## src/rtl/acc_counter_pkg.sv

```systemverilog
// Shared definitions for the accumulator/counter unit.
// Op encoding and default datapath sizing.
package acc_counter_pkg;

    typedef enum logic [1:0] {
        OP_LOAD  = 2'b00,
        OP_ADD   = 2'b01,
        OP_ACC   = 2'b10,
        OP_COUNT = 2'b11
    } op_e;

    localparam int          DEF_WIDTH = 8;
    localparam int unsigned DEF_STEP  = 1;

endpackage

```

## src/rtl/acc_counter_alu.sv

```systemverilog
// Combinational add/subtract with one guard bit.
// Guard bit flags carry-out (add) or borrow (sub); sat clamps the result.
module acc_counter_alu #(
    parameter int WIDTH = 8
) (
    input  logic [WIDTH-1:0] x,
    input  logic [WIDTH-1:0] y,
    input  logic             sub,
    input  logic             sat,
    output logic [WIDTH-1:0] res,
    output logic             ovf
);

    logic [WIDTH:0] full;

    always_comb begin
        full = sub ? ({1'b0, x} - {1'b0, y})
                   : ({1'b0, x} + {1'b0, y});
        ovf  = full[WIDTH];
        res  = full[WIDTH-1:0];
        if (ovf && sat) begin
            res = sub ? '0 : '1;
        end
    end

endmodule

```

## src/rtl/acc_counter_unit.sv

```systemverilog
// Accumulator / counter with a one-deep valid/ready output register.
// Holds acc state; arithmetic is delegated to acc_counter_alu.
module acc_counter_unit
    import acc_counter_pkg::*;
#(
    parameter int          WIDTH = DEF_WIDTH,
    parameter int unsigned STEP  = DEF_STEP
) (
    input  logic             clk,
    input  logic             rst_n,
    input  logic             en,
    input  logic             in_valid,
    output logic             in_ready,
    input  logic [1:0]       op,
    input  logic [WIDTH-1:0] a,
    input  logic [WIDTH-1:0] b,
    input  logic             dir,
    input  logic             sat,
    output logic             out_valid,
    input  logic             out_ready,
    output logic [WIDTH-1:0] result,
    output logic             ovf
);

    localparam logic [WIDTH-1:0] STEP_W = WIDTH'(STEP);

    op_e              op_q;
    logic [WIDTH-1:0] acc;
    logic [WIDTH-1:0] alu_x;
    logic [WIDTH-1:0] alu_y;
    logic [WIDTH-1:0] alu_res;
    logic             alu_sub;
    logic             alu_ovf;
    logic [WIDTH-1:0] nxt_res;
    logic             nxt_ovf;
    logic             upd_acc;
    logic             accept;

    assign op_q     = op_e'(op);
    assign in_ready = rst_n & en & (~out_valid | out_ready);
    assign accept   = in_valid & in_ready;

    always_comb begin
        alu_x   = acc;
        alu_y   = a;
        alu_sub = 1'b0;
        case (op_q)
            OP_ADD: begin
                alu_x = a;
                alu_y = b;
            end
            OP_COUNT: begin
                alu_y   = STEP_W;
                alu_sub = ~dir;
            end
            default: ;
        endcase
    end

    acc_counter_alu #(
        .WIDTH (WIDTH)
    ) u_alu (
        .x   (alu_x),
        .y   (alu_y),
        .sub (alu_sub),
        .sat (sat),
        .res (alu_res),
        .ovf (alu_ovf)
    );

    // LOAD bypasses the ALU; ADD is the only op that leaves acc alone
    always_comb begin
        nxt_res = alu_res;
        nxt_ovf = alu_ovf;
        upd_acc = (op_q != OP_ADD);
        if (op_q == OP_LOAD) begin
            nxt_res = a;
            nxt_ovf = 1'b0;
        end
    end

    always_ff @(posedge clk) begin
        if (!rst_n) begin
            acc       <= '0;
            result    <= '0;
            ovf       <= 1'b0;
            out_valid <= 1'b0;
        end else if (accept) begin
            result    <= nxt_res;
            ovf       <= nxt_ovf;
            out_valid <= 1'b1;
            if (upd_acc) begin
                acc <= nxt_res;
            end
        end else if (out_ready) begin
            out_valid <= 1'b0;
        end
    end

endmodule

```

## config.mk

```make
export PLATFORM = ihp-sg13g2
export DESIGN_NAME = acc_counter_unit
export DESIGN_NICKNAME = d
export VERILOG_FILES = /design/src/rtl/acc_counter_pkg.sv /design/src/rtl/acc_counter_alu.sv /design/src/rtl/acc_counter_unit.sv
export SDC_FILE = /design/constraint.sdc
export NUM_CORES = 1
export LEC_CHECK = 0
export ABC_CLOCK_PERIOD_IN_PS = 7380
export BUFFER_PORTS_ARGS = -buffer_cell sg13g2_buf_2
export CAP_MARGIN = 20
export CORE_ASPECT_RATIO = 1.1
export CORE_UTILIZATION = 50
export CTS_BUF_LIST = sg13g2_buf_2
export DETAILED_ROUTE_END_ITERATION = 7
export GPL_TIMING_DRIVEN = 1
export HOLD_SLACK_MARGIN = 0.12
export MAX_ROUTING_LAYER = Metal4
export PLACE_DENSITY = 0.71
export SLEW_MARGIN = 20
export SYNTH_ARGS = -nofsm -noshare
export SYNTH_HDL_FRONTEND = slang
export SYNTH_SLANG_ARGS = --single-unit
```

## constraint.sdc

```tcl
create_clock -name clk -period 7.38 [get_ports clk]
set_clock_uncertainty 0.2 [all_clocks]
set_input_delay 1.845 -clock clk [delete_from_list [all_inputs] [get_ports clk]]
set_output_delay 1.845 -clock clk [all_outputs]
set_load 0.03 [all_outputs]
```

; Word level (Yosys, flattened, before mapping)
; Cells that the tools add are included.
[totals]
word_cells = 29
register_bits = 18
in_bits = 25
[classes]
muxes = 10
n_bitwise = 6
n_addsub = 2
n_eq_ne = 3
reduce_logical = 4
[ops]
columns = cell, n
row1 = $mux W8, 4
row2 = $pmux W8 S2, 1
row3 = $add A8 B8 Y9, 1
row4 = $mux W9, 1
row5 = $sub A8 B8 Y9, 1
row6 = $mux W1, 4
row7 = $and A1 B1 Y1, 3
row8 = $eq A2 B1 Y1 const B, 1
row9 = $eq A2 B2 Y1 const B, 1
row10 = $logic_not A2 Y1, 1
row11 = $ne A2 B1 Y1 const B, 1
row12 = $not A1 Y1, 2
row13 = $reduce_and A2 Y1, 1
row14 = $reduce_bool A2 Y1, 1
row15 = $logic_and A1 B1 Y1, 1
row16 = $or A1 B1 Y1, 1

; Logic depth before layout (Yosys ltp)
; Gate-level depths: netlist (run 1).
[logic_depth]
word_depth = 7
depth_mapped = 15
ltp_nobuf = 11

; Modules after synthesis
; From an unflattened synthesis (run 1), not the netlist that was laid out.
[hier_totals]
cells_unflattened = 249
area_unflattened_um2 = 3503.1
[modules_own_cells]
columns = mod, cells_per_inst, n_inst, area_each_um2
row1 = acc_counter_unit, 106, 1, 1959.2
row2 = acc_counter_alu, 143, 1, 1543.8

; Worst setup path after synthesis (run 1)
; OpenSTA, ideal clock, no wires.
[synth_path]
path_kind = input port to output port
start = input out_ready
end = output in_ready
stages = 2
arrival_time_ns = 2.122
setup_slack_ns = 3.213
required_ns = 5.335
path_buffers = 0
cell_sequence = nand2b_1 and3_1
[synth_between]
elab_chain_len = 2
[synth_lines]
columns = element, line
row1 = "start, declared", acc_counter_unit.sv:20  ; input logic out_ready,
row2 = $or A1 B1 Y1, acc_counter_unit.sv:40  ; assign in_ready = rst_n & en & (~out_valid | out_ready);
row3 = $and A1 B1 Y1, acc_counter_unit.sv:40
row4 = "end, declared", acc_counter_unit.sv:13  ; output logic in_ready,
; Every way passes these cells.

; Worst setup path in the final report (run 1)
[layout_path]
start = input op[0]
end = register acc[0]
[layout_between]
elab_chain_len = 7
elab_cells_between_ends = 15
[layout_lines]
columns = element, line
row1 = "start, declared", acc_counter_unit.sv:14  ; input logic [1:0] op,
row2 = $eq A2 B2 Y1 / $eq A2 B1 Y1 (equally long branches), acc_counter_unit.sv:47  ; case (op_q)
row3 = $pmux W8 S2 / $mux W8 (equally long branches), acc_counter_unit.sv:47
row4 = $add A8 B8 Y9 / $sub A8 B8 Y9 (equally long branches), "acc_counter_alu.sv:18, acc_counter_alu.sv:17"
row5 = $mux W9, acc_counter_alu.sv:17  ; full = sub ? ({1'b0, x} - {1'b0, y})
row6 = $logic_and A1 B1 Y1, acc_counter_alu.sv:21  ; if (ovf && sat) begin
row7 = $mux W8, acc_counter_alu.sv:21
row8 = $mux W8, acc_counter_unit.sv:76  ; if (op_q == OP_LOAD) begin
row9 = "end signal, assigned", acc_counter_unit.sv:93  ; acc <= nxt_res;
row10 = "end, declared", acc_counter_unit.sv:28  ; logic [WIDTH-1:0] acc;
; Several ways; a longest one is shown, not always the timed one.
; A chain may end at the register's enable or synchronous reset.

==> results of run 1 <==
[timing repair]
item | 4_1_cts | 5_1_grt
resized for setup | 0 | 0
hold buffers | 1 | 0
endpoints found under the hold margin | 1 | 0
[layout by cell type, fill, tap and decap left out, types with 2 or more instances in the layout]
cell	n
sg13g2_mux2_2	5
sg13g2_nand2_1	15
sg13g2_nand3_1	12
sg13g2_nor2_1	29
sg13g2_inv_2	2
sg13g2_dfrbpq_1	18
sg13g2_or2_1	2
sg13g2_tiehi	18
sg13g2_buf_2	40
sg13g2_nor2b_1	4
sg13g2_nor3_1	7
sg13g2_nand3b_1	4
sg13g2_nor4_1	3
sg13g2_and2_1	21
sg13g2_nand2b_1	6
sg13g2_a221oi_1	14
sg13g2_mux2_1	23
sg13g2_xnor2_1	9
sg13g2_inv_1	10
sg13g2_a22oi_1	5
sg13g2_buf_1	11
sg13g2_xor2_1	7
sg13g2_a21oi_1	15
sg13g2_and3_1	4
sg13g2_o21ai_1	23
sg13g2_a21o_1	4
[flip-flops by register name, summed over array words and instances (netlist names)]
name,cells
acc,8
result,8
out_valid,1
ovf,1
[stage by stage]
stage | area (um2) | cells | hold slack (ns) | utilization, % | setup WS (ns)
final | 4019 | 323 | 0.1332 | 56.98 | 2.965
after global routing | 4019 | 323 | 0.1482 | 56.98 | 2.786
after CTS | 4019 | 323 | 0.1282 | 56.98 | 3.016
after detailed placement | 3946 | 315 | 0.08904 | 55.96 | 2.824
after global placement | 3946 | 315 | 0.08051 | 55.96 | 2.892
after floorplan | 3787 | 283 | 0.06592 | - | 3.213
[per-layer routing]
metal | track usage, % | part of all wire, % | routed length, um | up-vias
Metal1 | - | - | - | 1057
Metal3 | 10.39 | 41 | 3155 | 82
Metal2 | 20.57 | 53 | 4111 | 929
Metal4 | 0.2312 | 5.7 | 443 | 0
Metal5 | - | 0 | 0 | -
[power by group through the flow]
stage / Clock (W) / Sequential [W] / Combinational, W
after floorplan: 0 / 0.000151 / 0.0000783
after global placement: 0 / 0.000148 / 0.000103
after detailed placement: 0 / 0.000148 / 0.000105
after CTS: 0.0000355 / 0.000146 / 0.000106
after global routing: 0.0000394 / 0.000146 / 0.000118
final: 0.0000351 / 0.000146 / 0.000107
[final timing paths]
check	endpoint	slack, ns
max	acc[0]$_SDFFE_PN0P_	2.96
min	out_valid$_SDFFE_PN0P_	0.13
max reg2reg	acc[0]$_SDFFE_PN0P_	5.10
min reg2reg	out_valid$_SDFFE_PN0P_	0.13
[final cells by class]
class                      count  area share (%)
inverter                      10           1.445
clock inverter                 2          0.2709
tie                           18           3.251
sequential                    18           21.94
timing repair buffer          47           10.29
clock buffer                   5           1.129
multi-input combinational    223           61.67
[Yosys cell counts (all sizes together) (3+ instances only)]
cell type / n
nor2b: 5
buf: 14
xnor2: 9
mux2: 28
dfrbpq: 18
and2: 21
xor2: 7
inv: 10
nor4: 3
nand2: 16
nor2: 30
a21oi: 16
nand2b: 6
nor3: 8
nand3: 12
and3: 4
o21ai: 23
nand3b: 4
a22oi: 5
a21o: 5
a221oi: 14
[critical path: cells and delay by family]
family                 cells  cell delay [ns]
and+or+nand+nor            6             0.91
AOI/OAI and AO/OA          3             0.55
buffers and inverters      3             0.53
muxes                      2             0.44
[logic make-up (layout without fill, tap and decap cells)]
group / Yosys count / in the layout / share of synthesized area [%]
compound gates: 63 / 63 / 18.62
simple gates: 116 / 116 / 28.58
buf+inv: 24 / 64 / 8.074
flops: 18 / 18 / 24.07
xor+xnor: 16 / 16 / 6.340
mux: 28 / 28 / 14.12
other cells: 1 / 18 / 0.1981
==> impl_results.rst, run 1 <==
.. list-table::
   :header-rows: 1

   * - Metric
     - Value
   * - Fraction of layout cells with a size suffix above 1
     - 17.03%
   * - Register area
     - 881.8 um2
   * - Insertion delay of the later-clocked pin in the worst-skew pair
     - 0.18 ns
   * - Cell area after synthesis
     - 3663 um2
   * - Area of the core
     - 7053 um2
   * - Gate Count Post-Synth
     - 266
   * - FF+latch count, synth
     - 18
   * - Cell at the root of the clock tree
     - sg13g2_buf_2
   * - Max Cap Violations
     - 0
   * - Via-to-Cell Ratio
     - 6.402
   * - Diodes inserted
     - 0
   * - Maximum clock rate
     - 226.5 MHz
   * - Count of synthesis-stage warnings from yosys
     - 1
   * - Startpoint of the lowest-slack hold path
     - out_valid$_SDFFE_PN0P_
   * - Routed len/inst
     - 23.87 um
   * - CTS H-tree lvls
     - 2
   * - Worst Setup Start Kind
     - input pin
   * - IO buf count
     - 35
   * - Worst stage delay on the critical path
     - 0.28 ns
   * - Cell accounting for the most synthesized area
     - sg13g2_dfrbpq_1
   * - Clock tree from TritonCTS
     - done
   * - Switching power
     - 0.00008662 W
   * - Initial cell density of the core
     - 51.94%
   * - Routed via count
     - 2068
   * - Global-route wire length before repair
     - 12500 um
   * - Final net count
     - 348
   * - Seq pwr share
     - 50.7%
   * - Mean post-synth cell area
     - 13.77 um2
   * - Count of unresolved DRC violations after routing
     - 0
   * - Number of ports placed on the die boundary
     - 36
   * - Endpoints failing hold
     - 0
   * - Count of final setup violators
     - 0
   * - Max-fanout violation count
     - 0
   * - Area of the multi-input gates
     - 2478 um2
   * - Detailed-router iteration count before antenna repair
     - 4
   * - Total clock buffers created by CTS
     - 5
   * - Core Rows
     - 23
   * - CP required
     - 7.25 ns
   * - Critical Path Sink Type
     - flop
   * - Fraction of power consumed by combinational cells
     - 37.1%
   * - Kind of path behind the tightest hold check
     - reg2reg
   * - Slowest stage cell on the critical path
     - sg13g2_mux2_2
   * - Final estimated routing congestion in global placement
     - 0.6585
   * - CP cell instances
     - buf_2 -> nor2b_2 -> buf_1 -> buf_1 -> mux2_2 -> and2_1 -> nor4_1 -> or4_1 -> nand3_1 -> a221oi_1 -> and3_1 -> o21ai_1 -> a221oi_1 -> mux2_1
   * - DRC violation total after the first TritonRoute iteration
     - 142
   * - Detailed Route WL
     - 7710 um
   * - Maximum clock path buffer count
     - 2
   * - GRT Total Usage
     - 10.40%
   * - Setup repair after global routing missed its margin
     - false
   * - Power per unit of standard cell area
     - 71.63 nW/um2
   * - Depth of the most critical reg-to-reg path
     - 11
   * - Slew headroom
     - 83.31%
   * - Top-area cell type share of the netlist area
     - 24.07%
   * - Number of sinks handled by clock tree synthesis
     - 18
   * - Number of filler cells placed in the layout
     - 410
   * - Slew @ Worst Pin
     - 0.4185 ns
   * - Worst Path Max Fanout
     - 8
   * - Die Y
     - 124.8 um
   * - IR Drop Worst-Case VDD
     - 603.0 uV
   * - Final count of pins violating max slew
     - 0
   * - Setup TNS Final
     - 0 ns
   * - Clock-pin slew on the worst setup and hold paths
     - 0.06 ns
   * - Count of cell types in the netlist
     - 40
   * - Largest cells by area after synthesis
     - sg13g2_dfrbpq_1 24%, sg13g2_mux2_1 11%, sg13g2_nor2_1 5.7%, sg13g2_o21ai_1 5.7%, sg13g2_a221oi_1 5.5%
   * - Taps Inserted
     - 0
   * - Pin count of the biggest net entering global routing
     - 9
   * - Post-route ant nets
     - 0
   * - Sequential fraction of the synthesis area
     - 24.07%
   * - Overflow after GRT
     - 0
   * - Total power consumption of the routed design
     - 0.0002879 W
   * - Final min period
     - 4.415 ns
   * - Worst setup path class
     - in2reg
   * - Setup fix buffers added after clock tree synthesis
     - 0
   * - Internal power contribution
     - 0.0002010 W
   * - Antenna violations before repair
     - 0
   * - Prevailing post-synth register cell
     - sg13g2_dfrbpq_1
   * - Number of global-route vias before repair
     - 2049
   * - Half-perimeter wire length after placement
     - 6358 um
   * - Final critical-path share of the clock period
     - 59.83%
   * - Chip Width
     - 116.6 um
   * - Worst setup startpoint
     - op[0]
   * - Die area
     - 14550 um2
   * - Signal arrival time at the worst endpoint
     - 4.29 ns
   * - Worst hold path stage count
     - 2
   * - Clock group share of total power
     - 12.2%
   * - Synthesis-to-layout area growth
     - 9.708%
   * - Share of total power consumed by net switching
     - 30.09%
   * - Status
     - completed
   * - Static leakage power
     - 207.9 nW
   * - Launch instance of the worst register-to-register path
     - acc[5]$_SDFFE_PN0P_
No activity file was read; power rests on OpenSTA's default activity.
==> run 2: changes to the inputs <==
--- a/config.mk
+++ b/config.mk
@@ -5,7 +5,8 @@
 export SDC_FILE = /design/constraint.sdc
 export NUM_CORES = 1
 export LEC_CHECK = 0
-export ABC_CLOCK_PERIOD_IN_PS = 7380
+export ABC_AREA = 1
+export ABC_CLOCK_PERIOD_IN_PS = 3900
 export BUFFER_PORTS_ARGS = -buffer_cell sg13g2_buf_2
 export CAP_MARGIN = 20
 export CORE_ASPECT_RATIO = 1.1
@@ -15,7 +16,7 @@
 export GPL_TIMING_DRIVEN = 1
 export HOLD_SLACK_MARGIN = 0.12
 export MAX_ROUTING_LAYER = Metal4
-export PLACE_DENSITY = 0.71
+export PLACE_DENSITY = 0.76
 export SLEW_MARGIN = 20
 export SYNTH_ARGS = -nofsm -noshare
 export SYNTH_HDL_FRONTEND = slang
==> constraint.sdc (replaced) <==
create_clock -name clk -period 3.9 [get_ports clk]
set_clock_uncertainty 0.2 [all_clocks]
set_input_delay 0.975 -clock clk [delete_from_list [all_inputs] [get_ports clk]]
set_output_delay 0.975 -clock clk [all_outputs]
set_load 0.03 [all_outputs]
==> run 2 against run 1 <==
- sequential power up 79%
- worst hold slack gained 0.022 ns
- via count decreased by 28%
- core utilization is 4.2 points higher
- clock-buffer cell count unchanged
==> impl_results.rst, run 2 <==
.. list-table::
   :header-rows: 1

   * - Metric
     - Value
   * - Number of filler cells placed in the layout
     - 323 (was 410)
   * - Top-area cell type share of the netlist area
     - 31.34% (was 24.07%)
   * - Cell area after synthesis
     - 2814 um2 (was 3663 um2)
   * - Count of cell types in the netlist
     - 32 (was 40)
   * - Highest-utilization routing layer at the global route stage
     - Metal2 (unchanged)
   * - Max-fanout violation count
     - 0 (unchanged)
   * - CP required
     - 3.76 ns (was 7.25 ns)
   * - Largest cells by area after synthesis
     - sg13g2_dfrbpq_1 31%, sg13g2_nand2_2 10%, sg13g2_o21ai_1 8.7%, sg13g2_a21oi_2 8.3%, sg13g2_nand2_1 7.5% (was sg13g2_dfrbpq_1 24%, sg13g2_mux2_1 11%, sg13g2_nor2_1 5.7%, sg13g2_o21ai_1 5.7%, sg13g2_a221oi_1 5.5%)
   * - Status
     - completed (unchanged)
   * - Area of the core
     - 5371 um2 (was 7053 um2)
   * - Mean post-synth cell area
     - 13.03 um2 (was 13.77 um2)
   * - Pin count of the biggest net entering global routing
     - 9 (unchanged)
   * - Clock-pin slew on the worst setup and hold paths
     - 0.06 ns (about the same)
   * - Total clock buffers created by CTS
     - 5 (unchanged)
   * - Cell accounting for the most synthesized area
     - sg13g2_dfrbpq_1 (unchanged)
   * - Gate Count Post-Synth
     - 216 (was 266)
   * - Clock tree from TritonCTS
     - done (unchanged)
   * - Global Route Metal2 Usage
     - 16.64% (was 20.57%)
   * - Top cells by instance count after synthesis
     - 29 x sg13g2_nand2_1, 27 x sg13g2_nand2_2, 27 x sg13g2_o21ai_1, 18 x sg13g2_dfrbpq_1, 18 x sg13g2_inv_1 (was 29 x sg13g2_nor2_1, 23 x sg13g2_mux2_1, 23 x sg13g2_o21ai_1, 21 x sg13g2_and2_1, 18 x sg13g2_dfrbpq_1)
   * - Final estimated routing congestion in global placement
     - 0.6372 (was 0.6585)
   * - Synthesis-to-layout area growth
     - 16.76% (was 9.708%)
   * - Diodes inserted
     - 0 (unchanged)
   * - GRT Total Usage
     - 8.511% (was 10.40%)
   * - Antenna violations before repair
     - 0 (unchanged)
   * - Count of unresolved DRC violations after routing
     - 0 (unchanged)
   * - Post-Route Hold Slack
     - 0.1549 ns (was 0.1332 ns)
   * - Insertion delay of the later-clocked pin in the worst-skew pair
     - 0.18 ns (about the same)
   * - Fraction of layout cells with a size suffix above 1
     - 34.05% (was 17.03%)
   * - Core Rows
     - 20 (was 23)
   * - Initial cell density of the core
     - 52.40% (was 51.94%)
   * - Taps Inserted
     - 0 (unchanged)
   * - IR Drop Worst-Case VDD
     - 2295 uV (was 603.0 uV)
   * - Die area
     - 12110 um2 (was 14550 um2)
   * - Count of final setup violators
     - 0 (unchanged)
   * - Sequential fraction of the synthesis area
     - 31.34% (was 24.07%)
   * - Setup fix buffers added after clock tree synthesis
     - 0 (unchanged)
   * - Cell with the most instances after synthesis
     - sg13g2_nand2_1 (was sg13g2_nor2_1)
   * - Final count of pins violating max slew
     - 0 (unchanged)
   * - Maximum clock rate
     - 304.7 MHz
   * - Worst Setup Start Kind
     - input pin (unchanged)
   * - Power per unit of standard cell area
     - 142.3 nW/um2 (was 71.63 nW/um2)
   * - Largest regs
     - acc x8, result x8 (unchanged)
   * - Post-route ant nets
     - 0 (unchanged)
   * - Metal3 track demand over resource
     - 8.803% (was 10.39%)
   * - Commonest non-fill, non-tap cell in the layout
     - sg13g2_buf_2 (unchanged)
   * - Signal arrival time at the worst endpoint
     - 3.15 ns (was 4.29 ns)
   * - Via-to-Cell Ratio
     - 5.326 (was 6.402)
   * - Worst setup path class
     - in2reg (unchanged)
   * - Prevailing post-synth register cell
     - sg13g2_dfrbpq_1 (unchanged)
   * - Number of global-route vias before repair
     - 1443 (was 2049)
   * - Slew @ Worst Pin
     - 0.3085 ns (was 0.4185 ns)
   * - Die Y
     - 113.7 um (was 124.8 um)
   * - IO buf count
     - 35 (unchanged)
   * - Number of sinks handled by clock tree synthesis
     - 18 (unchanged)
   * - Detailed Route WL
     - 5195 um (was 7710 um)
   * - Chip Width
     - 106.5 um (was 116.6 um)
   * - Maximum clock path buffer count
     - 2 (unchanged)
   * - Final critical-path share of the clock period
     - 84.15%
   * - Worst Path Max Fanout
     - 8 (unchanged)
   * - Global-route wire length before repair
     - 8330 um (was 12500 um)
   * - Cts hold-fix bufs
     - 1 (unchanged)
   * - Max Cap Violations
     - 0 (unchanged)
   * - Overflow after GRT
     - 0 (unchanged)
   * - Fraction of Metal4 tracks used by global routing
     - 0% (was 0.2312%)
   * - Slew headroom
     - 87.70% (was 83.31%)
   * - Final net count
     - 304 (was 348)
   * - Half-perimeter wire length after placement
     - 4415 um (was 6358 um)
   * - Number of ports placed on the die boundary
     - 36 (unchanged)
   * - Count of synthesis-stage warnings from yosys
     - 1 (unchanged)
   * - Routed via count
     - 1486 (was 2068)
   * - DRC violation total after the first TritonRoute iteration
     - 71 (was 142)
   * - FF+latch count, synth
     - 18 (unchanged)
   * - Critical Path Sink Type
     - flop (unchanged)
   * - Static leakage power
     - 142.4 nW (was 207.9 nW)
   * - CTS H-tree lvls
     - 2 (unchanged)
   * - Endpoints failing hold
     - 0 (unchanged)
   * - Cell at the root of the clock tree
     - sg13g2_buf_2 (unchanged)
   * - Total power consumption of the routed design
     - 0.0004676 W (was 0.0002879 W)
   * - Setup TNS Final
     - 0 ns (unchanged)
   * - Quantity of gates resized following cts
     - 0 (unchanged)
   * - Routed len/inst
     - 18.62 um (was 23.87 um)
   * - Most frequent cells in the layout
     - 40 x sg13g2_buf_2, 29 x sg13g2_nand2_1, 27 x sg13g2_o21ai_1, 27 x sg13g2_nand2_2, 20 x sg13g2_inv_1 (was 40 x sg13g2_buf_2, 29 x sg13g2_nor2_1, 23 x sg13g2_o21ai_1, 23 x sg13g2_mux2_1, 21 x sg13g2_and2_1)
   * - Setup repair after global routing missed its margin
     - false (unchanged)
   * - Kind of path behind the tightest hold check
     - reg2reg (unchanged)
   * - Detailed-router iteration count before antenna repair
     - 4 (unchanged)
   * - Final min period
     - 3.282 ns
[run 2: cell types whose count changed after synthesis, sizes merged, moves of 12 or more]
| cell | before | now |
|---|---|---|
| inv | 10 | 22 |
| a221oi | 14 | 0 |
| and2 | 21 | 1 |
| nand2 | 16 | 56 |
| nor2 | 30 | 10 |
| mux2 | 28 | 0 |
[run 2: worst max-delay path, stage by stage]
cell	delay [ns]
sg13g2_buf_2	0.08
sg13g2_inv_4	0.04
sg13g2_buf_1	0.17
sg13g2_nand2_1	0.08
sg13g2_nor2b_2	0.10
sg13g2_nor2_2	0.11
sg13g2_nand3_1	0.16
sg13g2_nor2b_2	0.10
sg13g2_inv_2	0.05
sg13g2_nor2b_2	0.06
sg13g2_nand2_1	0.08
sg13g2_nand2_1	0.06
sg13g2_inv_2	0.04
sg13g2_o21ai_1	0.06
sg13g2_xnor2_1	0.15
sg13g2_nand2_2	0.09
sg13g2_nand2_2	0.04
sg13g2_nand2_2	0.06
sg13g2_nand2_1	0.04
sg13g2_nand2_1	0.06
sg13g2_nand3_1	0.07
sg13g2_buf_1	0.17
sg13g2_nand3_1	0.12
sg13g2_nand2_2	0.06
sg13g2_nand2_2	0.07
sg13g2_a21oi_2	0.07
[run 2: worst paths after layout]
kind	from	to	slack [ns]	cells after the start
max	op[0]	acc[3]$_SDFFE_PN0P_	0.62	26
max reg2reg	acc[0]$_SDFFE_PN0P_	acc[3]$_SDFFE_PN0P_	1.74	22
min	result[6]$_SDFFE_PN0P_	result[6]$_SDFFE_PN0P_	0.15	2
min reg2reg	result[6]$_SDFFE_PN0P_	result[6]$_SDFFE_PN0P_	0.15	2
[run 2: routing by layer]
layer / routed length, um / part of all wire (%) / up-vias
Metal1: - / - / 830
Metal2: 3004 / 58 / 635
Metal3: 2126 / 41 / 21
Metal4: 64 / 1.2 / 0
Metal5: 0 / 0 / -
[run 2: cells by family after synthesis]
| kind of cell | Yosys count | share of synthesized area [%] |
|---|---|---|
| AOI/OAI and AO/OA | 56 | 21.66 |
| xor gates and xnor gates | 6 | 3.095 |
| buffers and inverters | 30 | 8.963 |
| DFF | 18 | 31.34 |
| other | 1 | 0.2579 |
| and+or+nand+nor | 105 | 34.69 |
[run 2: stage by stage]
stage	instance area (um2)	std cells	worst slack (ns)	utilization [%]
2_1_floorplan	2938	233	0.9124	-
3_3_place_gp	3213	271	0.4913	59.83
3_5_place_dp	3213	271	0.4419	59.83
4_1_cts	3286	279	0.6316	61.18
5_1_grt	3286	279	0.3633	61.18
6_report	3286	279	0.6181	61.18
[run 2: power by group]
| part | internal (W) | switching [W] |
|---|---|---|
| Combinational | 0.0000542 | 0.0000838 |
| Clock | 0.0000270 | 0.0000402 |
| Sequential | 0.000259 | 0.00000286 |
[run 2: cell type report]
class	count	area (um2)	share of cell area, %
inverter	22	130.6	3.976
timing repair buffer	47	413.7	12.59
clock buffer	5	45.36	1.380
clock inverter	2	10.89	0.3313
sequential	18	881.8	26.84
multi-input combinational	167	1673	50.91
tie	18	130.6	3.976
==> run 3: changes to the inputs <==
--- a/config.mk
+++ b/config.mk
@@ -6,7 +6,7 @@
 export NUM_CORES = 1
 export LEC_CHECK = 0
 export ABC_AREA = 1
-export ABC_CLOCK_PERIOD_IN_PS = 3900
+export ABC_CLOCK_PERIOD_IN_PS = 2850
 export BUFFER_PORTS_ARGS = -buffer_cell sg13g2_buf_2
 export CAP_MARGIN = 20
 export CORE_ASPECT_RATIO = 1.1
==> constraint.sdc (replaced) <==
create_clock -name clk -period 2.85 [get_ports clk]
set_clock_uncertainty 0.2 [all_clocks]
set_input_delay 0.7125 -clock clk [delete_from_list [all_inputs] [get_ports clk]]
set_output_delay 0.7125 -clock clk [all_outputs]
set_load 0.03 [all_outputs]
==> run 3 against run 2 <==
- power grew 47%
- worst hold slack gained 0.0023 ns
- critical path depth grew 2
- critical endpoint is now acc[4]$_SDFFE_PN0P_
- largest power group unchanged
==> impl_results.rst, run 3 (synthesized netlist as in run 2, its figures left out) <==
.. list-table::
   :header-rows: 1

   * - Metric
     - Value
   * - Setup TNS Final
     - 0 ns (unchanged)
   * - Worst setup path class
     - in2reg (unchanged)
   * - Worst setup startpoint
     - op[0] (unchanged)
   * - Commonest non-fill, non-tap cell in the layout
     - sg13g2_buf_1 (was sg13g2_buf_2)
   * - Routed via count
     - 1674 (was 1486)
   * - Number of sinks handled by clock tree synthesis
     - 18 (unchanged)
   * - Cell at the root of the clock tree
     - sg13g2_buf_2 (unchanged)
   * - Startpoint of the lowest-slack hold path
     - result[5]$_SDFFE_PN0P_ (was result[6]$_SDFFE_PN0P_)
   * - Buffers plus inverters on the worst setup path
     - 5 (was 6)
   * - Final count of pins violating max slew
     - 0 (unchanged)
   * - Cell Area, Placed
     - 3489 um2 (was 3213 um2)
   * - Detailed-router iteration count before antenna repair
     - 4 (unchanged)
   * - Signal arrival time at the worst endpoint
     - 2.68 ns (was 3.15 ns)
   * - Fin area
     - 3868 um2 (was 3286 um2)
   * - CP required
     - 2.72 ns (was 3.76 ns)
   * - Core Rows
     - 20 (unchanged)
   * - Most Frequent Cell on Critical Path
     - sg13g2_nand2_2
   * - Maximum clock rate
     - 354.8 MHz
   * - Number of global-route vias before repair
     - 1657 (was 1443)
   * - Post-Layout Cell Count
     - 332 (was 279)
   * - Cell class contributing the biggest share of worst-path delay
     - simple AND/OR/NAND/NOR gates (unchanged)
   * - Pin count of the biggest net entering global routing
     - 9 (unchanged)
   * - Status
     - completed (unchanged)
   * - Count of unresolved DRC violations after routing
     - 0 (unchanged)
   * - Maximum clock path buffer count
     - 2 (unchanged)
   * - Total clock buffers created by CTS
     - 5 (unchanged)
   * - Post-placement cell count
     - 306 (was 271)
   * - Post-route ant nets
     - 0 (unchanged)
   * - Detailed Route WL
     - 5910 um (was 5195 um)
   * - Overflow after GRT
     - 0 (unchanged)
   * - Antenna violations before repair
     - 0 (unchanged)
   * - Area of the core
     - 5371 um2 (unchanged)
   * - Slowest stage cell on the critical path
     - sg13g2_o21ai_1 (was sg13g2_buf_1)
   * - Kind of path behind the tightest hold check
     - reg2reg (unchanged)
   * - Final min period
     - 2.819 ns
   * - Via-to-Cell Ratio
     - 5.042 (was 5.326)
   * - Worst Setup Start Kind
     - input pin (unchanged)
   * - Register area
     - 881.8 um2 (unchanged)
   * - Final critical-path share of the clock period
     - 98.90%
   * - GRT Total Usage
     - 9.012% (was 8.511%)
   * - Power per unit of standard cell area
     - 178.1 nW/um2 (was 142.3 nW/um2)
   * - Final estimated routing congestion in global placement
     - 0.6336 (was 0.6372)
   * - Routed len/inst
     - 17.80 um (was 18.62 um)
   * - DRC violation total after the first TritonRoute iteration
     - 103 (was 71)
   * - Final net count
     - 357 (was 304)
   * - Initial cell density of the core
     - 52.40% (unchanged)
   * - Wire length on Metal3
     - 2285 um (was 2126 um)
   * - Max Cap Violations
     - 0 (unchanged)
   * - Worst Path Max Fanout
     - 7 (was 8)
   * - IO buf count
     - 35 (unchanged)
   * - Global-route wire length before repair
     - 8892 um (was 8330 um)
   * - Number of filler cells placed in the layout
     - 288 (was 323)
   * - Die area
     - 12110 um2 (unchanged)
   * - Slew headroom
     - 92.05% (was 87.70%)
   * - Clock-pin slew on the worst setup and hold paths
     - 0.05 ns (was 0.06 ns)
   * - Critical Path Sink Type
     - flop (unchanged)
   * - Worst stage delay on the critical path
     - 0.15 ns (was 0.17 ns)
   * - Taps Inserted
     - 0 (unchanged)
   * - Most frequent cells in the layout
     - 59 x sg13g2_buf_1, 40 x sg13g2_buf_2, 35 x sg13g2_nand2_2 (was 40 x sg13g2_buf_2, 29 x sg13g2_nand2_1, 27 x sg13g2_o21ai_1, 27 x sg13g2_nand2_2, 20 x sg13g2_inv_1)
   * - Insertion delay of the later-clocked pin in the worst-skew pair
     - 0.19 ns (was 0.18 ns)
   * - Count of final setup violators
     - 0 (unchanged)
   * - Max-fanout violation count
     - 0 (unchanged)
   * - IR Drop Worst-Case VDD
     - 3902 uV (was 2295 uV)
   * - Synthesis-to-layout area growth
     - 37.46% (was 16.76%)
   * - Area of the multi-input gates
     - 1718 um2 (was 1673 um2)
   * - Diodes inserted
     - 0 (unchanged)
   * - Endpoints failing hold
     - 0 (unchanged)
   * - Die Y
     - 113.7 um (unchanged)
   * - Slew @ Worst Pin
     - 0.1994 ns (was 0.3085 ns)
   * - Launch instance of the worst register-to-register path
     - acc[1]$_SDFFE_PN0P_ (was acc[0]$_SDFFE_PN0P_)
   * - Largest regs
     - acc x8, result x8 (unchanged)
   * - CTS H-tree lvls
     - 2 (unchanged)
   * - Metal4 wire length
     - 149 um (was 64 um)
   * - Setup repair after global routing missed its margin
     - true (was false)
   * - Chip Width
     - 106.5 um (unchanged)
   * - Clock tree from TritonCTS
     - done (unchanged)
   * - Fraction of layout cells with a size suffix above 1
     - 34.34% (was 34.05%)
   * - Sum of routed wire segments on Metal2
     - 3475 um (was 3004 um)
   * - Number of ports placed on the die boundary
     - 36 (unchanged)
   * - Half-perimeter wire length after placement
     - 4601 um (was 4415 um)
   * - Worst reg-to-reg setup slack
     - 0.72 ns (was 1.74 ns)
   * - Static leakage power
     - 118.1 nW (was 142.4 nW)
==> run 3: changes by cell type in the layout (fill, tap and decap cells not counted), sizes merged <==
cell / before / now
buf: 51 / 104
==> run 3: repair_timing <==
action / in CTS / in global routing
resized for setup: 0 / 27
setup buffers: 0 / 19
endpoints found under the hold margin: 1 / 0
hold buffers: 1 / 0
endpoints found under the setup margin: 0 / 16
==> run 3: area by class of cell <==
cell class	instances	area share, %
multi-input cells	167	44.42
repair buffers	100	23.87
flip-flops and latches	18	22.80
inverters	22	4.081
tie cells	18	3.377
clock buffers	5	1.173
clock inverters	2	0.2814
==> run 3: worst paths after layout <==
| path | cells past startpoint | endpoint |
|---|---|---|
| setup / recovery | 28 | acc[4]$_SDFFE_PN0P_ |
| hold / removal | 2 | result[5]$_SDFFE_PN0P_ |
| setup reg to reg | 23 | acc[4]$_SDFFE_PN0P_ |
| hold reg to reg | 2 | result[5]$_SDFFE_PN0P_ |
==> run 3: per-layer routing <==
| metal | track usage, % | vias up | part of all wire (%) |
|---|---|---|---|
| Metal2 | 16.88 | 701 | 59 |
| Metal4 | 0 | 0 | 2.5 |
| Metal1 | - | 941 | - |
| Metal3 | 9.880 | 32 | 39 |
| Metal5 | - | - | 0 |
==> run 3: worst min-delay path, cell delays in order, from the launching register on <==
cell	delay (ns)
sg13g2_dfrbpq_1	0.19
sg13g2_o21ai_1	0.11
sg13g2_a21oi_2	0.03
==> run 3: metrics by stage <==
step | total power [W] | worst slack (ns) | utilization [%] | hold slack, ns
after floorplan | 0.0005137 | 0.1249 | - | 0.1295
after global placement | 0.0005702 | -0.03725 | 64.97 | 0.08774
after detailed placement | 0.0005737 | -0.1056 | 64.97 | 0.09175
after CTS | 0.0006635 | 0.08712 | 66.32 | 0.1550
after global routing | 0.0007270 | -0.1557 | 72.03 | 0.1768
final | 0.0006891 | 0.03133 | 72.03 | 0.1572
==> run 3: where the power goes <==
part	internal [W]	switching, W
Clock	0.0000370	0.0000550
Sequential	0.000355	0.00000385
Combinational	0.000106	0.000132
